## config.mk

```make
export PLATFORM = ihp-sg13g2
export DESIGN_NAME = alu_arbiter
export DESIGN_NICKNAME = d
export VERILOG_FILES = /design/src/rtl/alu_arbiter.sv
export SDC_FILE = /design/constraint.sdc
export NUM_CORES = 1
export LEC_CHECK = 0
export ABC_CLOCK_PERIOD_IN_PS = 1900
export BUFFER_PORTS_ARGS = -buffer_cell sg13g2_buf_2
export CAP_MARGIN = 20
export CELL_PAD_IN_SITES_DETAIL_PLACEMENT = 0
export CELL_PAD_IN_SITES_GLOBAL_PLACEMENT = 2
export CORE_AREA = 30 30 174 177
export DETAILED_ROUTE_END_ITERATION = 8
export DIE_AREA = 0 0 204 207
export HOLD_SLACK_MARGIN = 0.06
export PLACE_DENSITY = 0.9
export SYNTH_ARGS = -nofsm -noshare
export SYNTH_HDL_FRONTEND = slang
export SYNTH_SLANG_ARGS = --single-unit
export TNS_END_PERCENT = 5
```

## constraint.sdc

```tcl
create_clock -name clk -period 1.9 [get_ports clk]
set_input_delay 0.19 -clock clk [delete_from_list [all_inputs] [get_ports clk]]
set_output_delay 0.19 -clock clk [all_outputs]
set_load 0.01 [all_outputs]
```

## src/rtl/alu_arbiter.sv

```systemverilog
// alu_arbiter: two requesters share one ALU through an IDLE -> EXEC -> RESP handshake.
// Define ALU_ARBITER_RR_EN for round-robin arbitration; otherwise requester 0 has fixed priority.

module alu #(
  parameter int width = 8
) (
  input  logic [width-1:0] a_i,
  input  logic [width-1:0] b_i,
  input  logic [3:0]       op_i,
  output logic [width-1:0] z_o
);

  // 0 add, 1 sub, 2 and, 3 or, 4 xor, 5 shl, 6 shr, 7 unsigned less-than, 8 multiply (low half)
  always_comb begin
    z_o = '0;
    case (op_i)
      4'd0: z_o = a_i + b_i;
      4'd1: z_o = a_i - b_i;
      4'd2: z_o = a_i & b_i;
      4'd3: z_o = a_i | b_i;
      4'd4: z_o = a_i ^ b_i;
      4'd5: z_o = a_i << b_i;
      4'd6: z_o = a_i >> b_i;
      4'd7: z_o = {{(width-1){1'b0}}, (a_i < b_i)};
      4'd8: z_o = a_i * b_i;
      default: z_o = '0;
    endcase
  end

endmodule

module alu_arbiter #(
  parameter int width = 8
) (
  input  logic             clk,
  input  logic             rst,
  input  logic             req0_valid,
  output logic             req0_ready,
  input  logic [width-1:0] req0_a,
  input  logic [width-1:0] req0_b,
  input  logic [3:0]       req0_op,
  input  logic             req1_valid,
  output logic             req1_ready,
  input  logic [width-1:0] req1_a,
  input  logic [width-1:0] req1_b,
  input  logic [3:0]       req1_op,
  output logic             rsp_valid,
  input  logic             rsp_ready,
  output logic [width-1:0] rsp_z,
  output logic             rsp_id,
  output logic             rsp_err
);

  typedef enum logic [1:0] {IDLE, EXEC, RESP} state_t;

  state_t           state_q, state_d;
  logic [width-1:0] a_q, b_q;
  logic [3:0]       op_q;
  logic             id_q;
  logic [width-1:0] rsp_z_q;
  logic             rsp_id_q, rsp_err_q;
  logic             pick1;
  logic             accept;
  logic [width-1:0] alu_z;

`ifdef ALU_ARBITER_RR_EN
  logic ptr_q;

  // Pointer names the preferred requester; it moves to the other side after every accept.
  assign pick1 = req1_valid && (!req0_valid || ptr_q);

  always_ff @(posedge clk or posedge rst) begin
    if (rst) begin
      ptr_q <= 1'b0;
    end else if (accept) begin
      ptr_q <= !pick1;
    end
  end
`else
  assign pick1 = req1_valid && !req0_valid;
`endif

  always_comb begin
    state_d    = state_q;
    req0_ready = 1'b0;
    req1_ready = 1'b0;
    case (state_q)
      IDLE: begin
        if (req0_valid || req1_valid) begin
          req0_ready = !pick1;
          req1_ready = pick1;
          state_d    = EXEC;
        end
      end
      EXEC: state_d = RESP;
      RESP: begin
        if (rsp_ready) begin
          state_d = IDLE;
        end
      end
      default: state_d = IDLE;
    endcase
  end

  assign accept = req0_ready || req1_ready;

  always_ff @(posedge clk or posedge rst) begin
    if (rst) begin
      state_q <= IDLE;
    end else begin
      state_q <= state_d;
    end
  end

  always_ff @(posedge clk or posedge rst) begin
    if (rst) begin
      a_q  <= '0;
      b_q  <= '0;
      op_q <= '0;
      id_q <= 1'b0;
    end else if (accept) begin
      a_q  <= pick1 ? req1_a  : req0_a;
      b_q  <= pick1 ? req1_b  : req0_b;
      op_q <= pick1 ? req1_op : req0_op;
      id_q <= pick1;
    end
  end

  alu #(.width(width)) u_alu (
    .a_i  (a_q),
    .b_i  (b_q),
    .op_i (op_q),
    .z_o  (alu_z)
  );

  // Response registers load only in EXEC, so they hold through any RESP backpressure.
  always_ff @(posedge clk or posedge rst) begin
    if (rst) begin
      rsp_z_q   <= '0;
      rsp_id_q  <= 1'b0;
      rsp_err_q <= 1'b0;
    end else if (state_q == EXEC) begin
      rsp_z_q   <= (op_q > 4'd8) ? '0 : alu_z;
      rsp_id_q  <= id_q;
      rsp_err_q <= (op_q > 4'd8);
    end
  end

  assign rsp_valid = (state_q == RESP);
  assign rsp_z     = rsp_z_q;
  assign rsp_id    = rsp_id_q;
  assign rsp_err   = rsp_err_q;

endmodule

```

## After elaboration in Yosys (flattened, before gate mapping)

Cells that the tools add are included.

- Register bits: 33
- Input bits: 45
- Logic and storage cells: 50

- Add/subtract/negate cells: 2
- $mul: 1
- Order comparisons: 2
- Equal/unequal tests: 12
- Shift operators: 2
- Multiplexer cells: 12
- Bitwise operators: 3
- Reduce and logical (&&, ||, !) cells: 8

Operators by type and width:

| operator | number |
|---|---|
| case mux 8 bit (9 select lines) | 1 |
| two-way mux 8 bit | 3 |
| equality test 4 x 3 -> 1 bit, second input constant | 4 |
| adder 8 bit | 1 |
| AND 8 bit | 1 |
| equality test 4 x 2 -> 1 bit, second input constant | 2 |
| less-than comparator 8 bit | 1 |
| multiplier 8 x 8 -> 8 bit | 1 |
| bitwise OR 8 bit | 1 |
| << shifter 8 x 8 -> 8 bit | 1 |
| >> shifter 8 x 8 -> 8 bit | 1 |
| subtractor 8 bit | 1 |
| bitwise XOR 8 bit | 1 |
| case mux 2 bit (3 select lines) | 1 |
| equality test 4 x 1 -> 1 bit, second input constant | 1 |
| equality test 4 bit, second input constant | 1 |
| > comparator 4 bit, second input constant | 1 |
| zero test 4 bit | 1 |
| two-way mux 1 bit | 4 |
| two-way mux 2 bit | 2 |
| two-way mux 4 bit | 1 |
| equality test 2 x 1 -> 1 bit, second input constant | 1 |
| equality test 2 bit, second input constant | 1 |
| zero test 1 bit | 2 |
| other kinds (6) | 7 |

## Depth between registers and ports, before layout

Gate-level depths: netlist (run 1).

- Depth in word-level cells: 6
- Depth in mapped cells: 14

## Modules after synthesis

From an unflattened synthesis (run 1), not the netlist that was laid out.

- Cells, all modules: 577
- Area, all modules: 7,215.2 um^2

Modules (own cells, without submodules):

| module | instances | cells an instance | area each (um^2) | seq. area each (um^2) |
|---|---|---|---|---|
| alu | 1 | 455 | 4,401.1 | 0.0 |
| alu_arbiter | 1 | 122 | 2,814.1 | 1,616.6 |

## Least setup slack after synthesis (run 1)

OpenSTA, ideal clock, no wires.

- Path type: reg-to-reg
- From: register a_q[1]
- To: register rsp_z_q[7], in the netlist rsp_z[7]
- Arrival: 1.605 ns
- Required time: 1.774 ns
- Slack: 0.168 ns
- Cell stages (with the launch flop): 14
- Buffers on the path: 2
- Period minus slack after synthesis: 1.732 ns
- Cells stage by stage: dfrbpq_1 > buf_16 > buf_16 > nand4_1 > o21ai_1 > xor2_1 > o21ai_1 > nand3_1 > a21o_1 > a221oi_1 > xnor2_1 > xnor2_1 > a221oi_1 > a21oi_1

- Longest elaborated chain between the ends: 3
- Elaborated cells between the ends (all ways): 7
- Classes of those cells: add/sub (2); mul (1); shift (2); mux (2)

RTL lines:

| item | RTL line | source |
|---|---|---|
| start: declaration | 57 | `logic [width-1:0] a_q, b_q;` |
| start signal: assignment | 122 | `a_q <= pick1 ? req1_a : req0_a;` |
| multiplier 8 x 8 -> 8 bit, or another cell as far along | 25 | `4'd8: z_o = a_i * b_i;` |
| case mux 8 bit (9 select lines) * | 16 | `case (op_i)` |
| two-way mux 8 bit * | 143 | `rsp_z_q <= (op_q > 4'd8) ? '0 : alu_z;` |
| end signal: assignment | 143 |  |
| end: declaration | 60 | `logic [width-1:0] rsp_z_q;` |

Every way passes the cells marked *; elsewhere a longest branch is shown, timed or not.
A chain may end at the register's enable or synchronous reset.

## Worst setup path after layout (run 1)

- From: register a_q[3]
- To: register rsp_z_q[7], in the netlist rsp_z[7]

Same word-level chain as after synthesis.

==> results of run 1 <==
tightest hold or removal path: cells and delay by family:
kind,cells,cell delay (ns)
buf+inv,1,0.05
simple gates,2,0.10
state kept, by name (all words and copies together), names as in the netlist:
register and cells:
a_q 8, b_q 8, rsp_id 1, op_q 4, rsp_z 8, rsp_err 1
id_q 1, state_q 2
cells by family (layout without fill, tap and decap cells):
| kind of cell | after synthesis | in the layout | share of synthesized area, % |
|---|---|---|---|
| buffers and inverters | 84 | 218 | 11.27 |
| and+or+nand+nor | 256 | 256 | 29.03 |
| AOI/OAI and AO/OA | 197 | 197 | 26.57 |
| muxes | 5 | 5 | 1.235 |
| xor gates and xnor gates | 50 | 50 | 9.882 |
| DFF | 33 | 33 | 22.01 |
through the flow:
step	utilization [%]	cell area, um2	hold WS (ns)	total power (W)	instances
2_1_floorplan	-	7345	0.2613	0.004699	625
3_3_place_gp	38.30	7896	0.2722	0.005604	722
3_5_place_dp	38.30	7896	0.2801	0.005676	722
4_1_cts	39.95	8236	0.2022	0.006352	747
5_1_grt	40.64	8377	0.2039	0.007032	759
6_report	40.64	8377	0.2099	0.006505	759
cell type report:
class / instances / area [um2] / area share (%)
Inverter: 25 / 136.1 / 1.624
Timing Repair Buffer: 177 / 1435 / 17.13
Clock inverter: 7 / 38.10 / 0.4548
Clock buffer: 9 / 212.3 / 2.534
Sequential cell: 33 / 1631 / 19.47
Multi-Input combinational cell: 508 / 4924 / 58.78
synthesized netlist by cell type (8+ instances only):
| library cell | instances | area, um2 |
|---|---|---|
| o21ai_1 | 99 | 898.1 |
| buf_1 | 39 | 283.0 |
| a22oi_1 | 19 | 206.1 |
| xnor2_1 | 37 | 537.1 |
| dfrbpq_1 | 33 | 1617 |
| nand2b_1 | 10 | 90.72 |
| inv_1 | 25 | 136.1 |
| nor2_1 | 47 | 341.1 |
| or2_1 | 26 | 235.9 |
| nand3_1 | 13 | 117.9 |
| nand2_1 | 103 | 747.5 |
| a21oi_1 | 52 | 471.7 |
| a221oi_1 | 18 | 261.3 |
| nand4_1 | 8 | 87.09 |
| xor2_1 | 13 | 188.7 |
| a21o_1 | 9 | 114.3 |
| and2_1 | 16 | 145.2 |
| nor3_1 | 10 | 90.72 |
timing repair:
action                                  CTS  global route
hold buffers                              0             0
endpoints found under the setup margin    3             7
pin swaps                                10            22
setup buffers                             9            12
resized for setup                         9            15
layer usage:
| metal | vias to the layer above | GRT usage [%] |
|---|---|---|
| Metal2 | 2213 | 16.50 |
| Metal3 | 162 | 8.427 |
| Metal5 | - | 0 |
| Metal4 | 0 | 0.1894 |
| Metal1 | 2427 | - |
power breakdown:
part / internal, W / switching [W]
combinational: 0.00169 / 0.00261
clock: 0.000359 / 0.000227
sequential: 0.00140 / 0.000216
total: 0.00345 / 0.00306
how the worst max path moves through the flow:
stage	slack (ns)	from	endpoint	cells after the start
3_5_place_dp	-0.13	a_q[1]	rsp_z[7]	12
2_1_floorplan	0.17	a_q[1]	rsp_z[7]	13
5_1_grt	-0.15	a_q[2]	rsp_z[6]	11
4_1_cts	0.005	a_q[1]	rsp_z[7]	12
3_3_place_gp	0.02	a_q[1]	rsp_z[7]	12
6_report	0.02	a_q[3]	rsp_z[7]	11
==> impl_metrics.yaml, run 1 <==
final_layout:
  area_growth_pct: 14.06
  fill_cells: 1389
  antennaDiodeCount: 0
  layout_common_cells: "110 x buf_1, 99 x o21ai_1, 99 x nand2_1"
  layout_commonest_cell: "buf_1"
  nets: 799
  layout-drive-gt1-share_pct: 12.78
timing:
  fin_crit_ns: 1.876
  rsz0062_at_grt: "true"
  tightest_slew_ns: 0.4121
  maxSlewViolCount: 0
  drv_fanout: 0
  finClkSkew_ns: 0.002926
  slew_headroom_pct: 83.57
  final-hold-violation-count: 0
  setup_tns_ns: 0
  max_freq_mhz: 533.0
  final-setup-viol-count: 0
  final.setup.worst_slack_ns: 0.02389
  finalCritPeriodShare_pct: 98.74
placement:
  io_buffers: 57
  place_congestion: 0.5280
  hpwl_um: 16180
  dp_worst_setup_slack_ns: -0.1251
setup_path:
  cp_data_arrival_time_ns: 1.92
  startpoint_type: "register"
  cp-end-kind: "register"
  crit_chain: "nand2_1 -> o21ai_1 -> xnor2_1 -> a21o_1 -> a21o_1 -> a21o_1 -> nand4_1 -> a21oi_1 -> xnor2_1 -> a221oi_1 -> a21oi_1"
  critPathMaxStageDelay_ns: 0.25
  ff2ff_path_depth: 11
  crit_fanout: 5
  crit_path_top_delay_cell: "dfrbpq_1"
  r2r_end: "rsp_z[7]"
  path_buf_inv: 0
  r2r_start: "a_q[3]"
  required_ns: 1.95
  crit_type: "register to register"
  critical-path-top-delay-family: "compound AO/OA/AOI/OAI gates"
  r2r_slack_ns: 0.02
  crit_top_cell: "a21o_1"
clock_tree:
  clock-sinks: 33
  clock_path_buffers: 2
  clk_latency_ns: 0.17
  numCtsBuffers: 9
  cts_tree: "built"
  cts-root-buf: "buf_8"
  htreeDepth: 3
  clkTransAtPathRegs_ns: 0.03
die:
  die_w_um: 204
  fp.dieH_um: 207
  placementRows: 38
  die_area_mm2: 0.04223
  taps: 0
  core-area_mm2: 0.02062
  num_io_pins: 58
  initial_core_util_pct: 35.63
min_path:
  hold_start: "rsp_ready"
  worst_hold_path.endpoint: "state_q[1]"
  min_delay_path_depth: 3
  hold_class: "input pin to register"
synthesis:
  ys_ff_latch: 33
  syn_area_per_cell_um2: 11.75
  yosysUniqueCellTypes: 32
  synth_cells: 625
  yosysWarnings: 1
  ys.flop_type: "dfrbpq_1"
  ys_seq_area_share_pct: 22.01
  synth_fp_nets: 670
  netlist_area_mm2: 0.007345
grt:
  grt_overflow: 0
  grt_usage_pct: 6.033
  grt_first_pass_wirelength_um: 29760
  grt_pass1_vias: 4515
  grt_max_degree: 9
  antenna_found_initial: 0
detailed_routing:
  drc_errors: 0
  highest_layer: "Metal4"
  wl_per_cell_um: 25.68
  ant_nets: 0
  viasPerCell: 6.327
  wl_metal2_um: 10630
  drt_iter0_markers: 303
  drtPass1Iterations: 4
  num_vias: 4802
  route.metal3.wl_um: 7797
  wl_metal4_um: 1071
  wl_um: 19490
run_status:
  outcome: "completed"
power:
  ir_worst_vdd_mv: 7.471
  power.leakage_nw: 789.1
  power_per_cell_area_mw_per_mm2: 776.5
job:
  drv_cap: 0
(Power assumes the default switching activity.)
==> run 2, diff against run 1 <==
Settings changed: BUFFER_PORTS_ARGS -buffer_cell sg13g2_buf_2 to -buffer_cell sg13g2_buf_1.
==> run 2 against run 1 <==
  * Worst hold slack improved by 0.0028 ns
  * Sequential share of layout area increased by 0.055 points
  * Global-route usage about the same
  * Total power decreased by 0.47%
  * Clock skew increased by 0.00069 ns
  * Combinational power decreased by 0.9%
  * Flip-flop and latch count unchanged
  * Routed wire length decreased by 2.4%
  * Worst setup slack improved by 0.044 ns
  * Critical path type unchanged
==> impl_metrics.yaml, run 2 (synthesis gave the netlist of run 1 again) <==
timing:
  final-hold-violation-count: 0
  tightest_slew_ns: 0.3433
  rsz0062_at_grt: "true"
  finalCritPeriodShare_pct: 96.41
  maxSlewViolCount: 0
  fin_crit_ns: 1.832
  final.setup.worst_slack_ns: 0.06820
  finClkSkew_ns: 0.003615
  drv_fanout: 0
  slew_headroom_pct: 86.31
  max_freq_mhz: 545.9
  final-setup-viol-count: 0
  setup_tns_ns: 0
final_layout:
  post-route-util_pct: 40.52
  nets: 802
  layout_commonest_cell: "buf_1"
  final_cells: 762
  fill_cells: 1409
  area_growth_pct: 13.74
  layout_common_cells: "162 x buf_1, 100 x nand2_1, 99 x o21ai_1"
  layout-drive-gt1-share_pct: 6.693
  antennaDiodeCount: 0
clock_tree:
  clk_latency_ns: 0.18
  numCtsBuffers: 9
  cts_tree: "built"
  htreeDepth: 3
  clock_path_buffers: 2
  clock-sinks: 33
  clkTransAtPathRegs_ns: 0.03
  cts-root-buf: "buf_8"
min_path:
  hold_start: "rsp_ready"
  worst_hold_path.endpoint: "state_q[1]"
  hold_class: "input pin to register"
  min_delay_path_depth: 3
placement:
  dp.cells: 723
  hpwl_um: 15700
  dp_worst_setup_slack_ns: -0.03694
  io_buffers: 57
  place_congestion: 0.5118
grt:
  grt_first_pass_wirelength_um: 29410
  grt_usage_pct: 6.017
  grt_max_degree: 9
  grt_overflow: 0
  antenna_found_initial: 0
  grt_pass1_vias: 4502
setup_path:
  crit_type: "register to register"
  crit_fanout: 8
  r2r_slack_ns: 0.07
  required_ns: 1.94
  ff2ff_path_depth: 13
  r2r_start: "a_q[2]"
  r2r_end: "rsp_z[6]"
  cp-end-kind: "register"
  startpoint_type: "register"
  cp_data_arrival_time_ns: 1.88
die:
  num_io_pins: 58
  taps: 0
  fp.dieH_um: 207
  die_area_mm2: 0.04223
  initial_core_util_pct: 35.63
  core-area_mm2: 0.02062
  die_w_um: 204
  placementRows: 38
power:
  power_per_cell_area_mw_per_mm2: 775.0
  power.leakage_nw: 784.3
  ir_worst_vdd_mv: 12.75
run_status:
  outcome: "completed"
detailed_routing:
  drt_iter0_markers: 294
  drc_errors: 0
  ant_nets: 0
  wl_per_cell_um: 24.98
  drtPass1Iterations: 4
  wl_um: 19040
  viasPerCell: 6.185
  num_vias: 4713
job:
  drv_cap: 0
-- run 2: cell types whose count changed in the layout (fill, tap and decap cells not counted), sizes merged --
cell  delta
buf      +3
-- run 2: report_power, final --
part / switching (W) / total (W) / internal [W]
registers: 0.000234 / 0.00163 / 0.00140
logic: 0.00256 / 0.00426 / 0.00170
clock network: 0.000223 / 0.000582 / 0.000358
-- run 2: final cells by class --
class                   instances  area, um2  share of cell area, %
multi-input cells             508       4941                  59.14
flip-flops and latches         33       1631                  19.53
repair buffers                180       1393                  16.68
clock buffers                   9      212.3                  2.541
inverters                      25      137.9                  1.651
clock inverters                 7      38.10                 0.4561
-- run 2: metal layers --
metal   up-vias  track usage (%)  wire length, um
Metal5        -                0                0
Metal4        0           0.2736             1120
Metal3      152            8.524             7515
Metal2     2137            16.22            10400
Metal1     2424                -                -
-- run 2: repair_timing --
item                                    in CTS  in global routing
gates resized for setup                      4                 28
setup buffers                                4                 19
endpoints found under the setup margin       3                  7
hold buffers                                 0                  0
pin swaps                                    4                 26
-- run 2: critical path, cell delays in order, from the launching register on --
cell,delay (ns)
dfrbpq_2,0.23
buf_2,0.15
buf_2,0.12
and2_2,0.13
nand2_1,0.06
o21ai_1,0.05
a22oi_1,0.10
nor3_2,0.17
nor2_1,0.10
nor3_2,0.12
xnor2_1,0.12
xnor2_1,0.16
nand2_1,0.09
a22oi_1,0.09
-- run 2: worst max path at each step --
| stage | startpoint | to | slack (ns) | depth (start not counted) |
|---|---|---|---|---|
| after floorplan | a_q[1] | rsp_z[7] | 0.17 | 13 |
| after global placement | b_q[2] | rsp_z[7] | 0.02 | 12 |
| after detailed placement | a_q[1] | rsp_z[7] | -0.04 | 12 |
| after CTS | b_q[3] | rsp_z[7] | 0.002 | 12 |
| after global routing | b_q[4] | rsp_z[7] | -0.1 | 13 |
| final | a_q[2] | rsp_z[6] | 0.07 | 13 |
-- run 2: metrics by stage --
step / area (um2) / total power, W / hold WS [ns]
2_1_floorplan: 7345 / 0.004699 / 0.2613
3_3_place_gp: 7807 / 0.005570 / 0.2705
3_5_place_dp: 7807 / 0.005618 / 0.2758
4_1_cts: 8096 / 0.006270 / 0.2076
5_1_grt: 8354 / 0.007046 / 0.2074
6_report: 8354 / 0.006474 / 0.2127
==> run 3, diff against run 2 <==
Settings changed: ABC_CLOCK_PERIOD_IN_PS 1900 to 2040.
Clock period 1.9 ns to 2.04 ns, I/O delays scaled along.
==> run 3 against run 2 <==
  * Via count down 3.2%
  * Sequential share of layout area up 0.65 points
  * Combinational power fell by 9.6%
  * Routed wire length shrank 2.8%
  * Highest routed layer is now Metal5
==> impl_metrics.yaml, run 3 (synthesis gave the netlist of run 1 again) <==
run_status:
  outcome: "completed"
detailed_routing:
  num_vias: 4562
  wl_metal2_um: 10010
  drtPass1Iterations: 5
  drt_iter0_markers: 282
  viasPerCell: 6.224
  wl_metal4_um: 909
  wl_per_cell_um: 25.25
  route.metal3.wl_um: 7567
  wl_um: 18510
  ant_nets: 0
  drc_errors: 0
setup_path:
  ff2ff_path_depth: 13
  crit_chain: "buf_8 -> nand2_1 -> o21ai_1 -> xnor2_1 -> buf_1 -> a21o_1 -> a21o_1 -> a21o_1 -> nand4_1 -> a21oi_2 -> xnor2_1 -> a221oi_1 -> a21oi_1"
  r2r_end: "rsp_z[7]"
  cp_data_arrival_time_ns: 2.01
  cp-end-kind: "register"
  r2r_slack_ns: 0.07
  critical-path-top-delay-family: "compound AO/OA/AOI/OAI gates"
  crit_path_top_delay_cell: "dfrbpq_2"
  path_buf_inv: 2
  crit_top_cell: "a21o_1"
  critPathMaxStageDelay_ns: 0.22
  startpoint_type: "register"
  crit_fanout: 8
  required_ns: 2.09
  crit_type: "register to register"
  r2r_start: "b_q[2]"
  cp.depth: 13
placement:
  io_buffers: 57
  dp_worst_setup_slack_ns: -0.01256
  place_congestion: 0.5146
  hpwl_um: 15340
  placed_cell_area_mm2: 0.007651
min_path:
  hold_class: "input pin to register"
  min_delay_path_depth: 3
  hold_start: "rsp_ready"
  worst_hold_path.endpoint: "state_q[1]"
grt:
  grt_overflow: 0
  grt_usage_pct: 5.789
  grt_first_pass_wirelength_um: 28500
  grt_pass1_vias: 4477
  grt_max_degree: 9
  antenna_found_initial: 0
timing:
  final.setup.worst_slack_ns: 0.07422
  slew_headroom_pct: 83.58
  maxSlewViolCount: 0
  drv_fanout: 0
  finalCritPeriodShare_pct: 96.36
  finClkSkew_ns: 0.002589
  fin_crit_ns: 1.966
  tightest_slew_ns: 0.4118
  final-hold-violation-count: 0
  final-setup-viol-count: 0
  max_freq_mhz: 508.7
  setup_tns_ns: 0
  finalHoldWorstSlack_ns: 0.2273
clock_tree:
  hold_buffers: 0
  cts-root-buf: "buf_8"
  htreeDepth: 3
  clock-sinks: 33
  numCtsBuffers: 9
  clk_latency_ns: 0.17
  cts_tree: "built"
  clock_path_buffers: 2
  clkTransAtPathRegs_ns: 0.03
die:
  placementRows: 38
  fp.dieH_um: 207
  initial_core_util_pct: 35.63
  die_w_um: 204
  core-area_mm2: 0.02062
  taps: 0
  num_io_pins: 58
  die_area_mm2: 0.04223
final_layout:
  nets: 773
  layout-drive-gt1-share_pct: 5.593
  layout_commonest_cell: "buf_1"
  area_growth_pct: 10.08
  design_area_mm2: 0.008085
  antennaDiodeCount: 0
  layout_common_cells: "140 x buf_1, 101 x nand2_1, 99 x o21ai_1"
power:
  seqPwrFrac_pct: 25.4
  power.leakage_nw: 802.6
  p_sw_share_pct: 46.87
  total_power_w: 0.005875
  ir_worst_vdd_mv: 28.36
  p_comb_share_pct: 65.5
  p_int_w: 0.003121
  power_per_cell_area_mw_per_mm2: 726.7
  switchingPower_w: 0.002754
  clkPwrFrac_pct: 9.0
job:
  drv_cap: 0
## run 3: cell types whose count changed in the layout (fill, tap and decap cells not counted), sizes merged
| cell | previous run | this run |
|---|---|---|
| buf | 189 | 160 |
## run 3: worst max-delay path by stage
stage                       from  endpoint
after detailed placement  b_q[2]  rsp_z[7]
after CTS                 b_q[2]  rsp_z[7]
after global placement    b_q[2]  rsp_z[7]
after floorplan           a_q[1]  rsp_z[7]
after global routing      a_q[5]  rsp_z[7]
final                     b_q[2]  rsp_z[7]
## run 3: tightest hold or removal path, stage by stage
cell,delay (ns)
buf_1,0.05
nand2b_1,0.06
nand2_1,0.05
## run 3: cell type report
type / instances / area (um2)
Fill cell: 1408 / 12530
Multi-Input combinational cell: 508 / 4926
Sequential cell: 33 / 1631
Timing Repair Buffer: 151 / 1141
Clock buffer: 9 / 212.3
Inverter: 25 / 136.1
Clock inverter: 7 / 38.10
## run 3: power groups by stage
stage	Combinational [W]	Sequential (W)	Clock (W)
after detailed placement	0.00366	0.00149	0
after floorplan	0.00299	0.00139	0
final	0.00385	0.00149	0.000530
after CTS	0.00370	0.00148	0.000544
after global placement	0.00364	0.00147	0
after global routing	0.00426	0.00153	0.000572
## run 3: routing by layer
| layer | up-vias | track usage (%) | part of all wire [%] |
|---|---|---|---|
| Metal1 | 2366 | - | - |
| Metal2 | 2053 | 15.35 | 54 |
| Metal3 | 141 | 8.516 | 41 |
| Metal4 | 2 | 0.1052 | 4.9 |
| Metal5 | - | 0 | 0.15 |
## run 3: through the flow
stage / std cells / util (%)
6_report: 733 / 39.22
5_1_grt: 733 / 39.22
4_1_cts: 720 / 38.40
3_5_place_dp: 702 / 37.11
3_3_place_gp: 702 / 37.11
2_1_floorplan: 625 / -
## run 3: repair_timing
item                       CTS  global route
setup buffers                2            13
resized for setup            0            24
pin swaps                    2            16
setup endpoints to repair    1             4
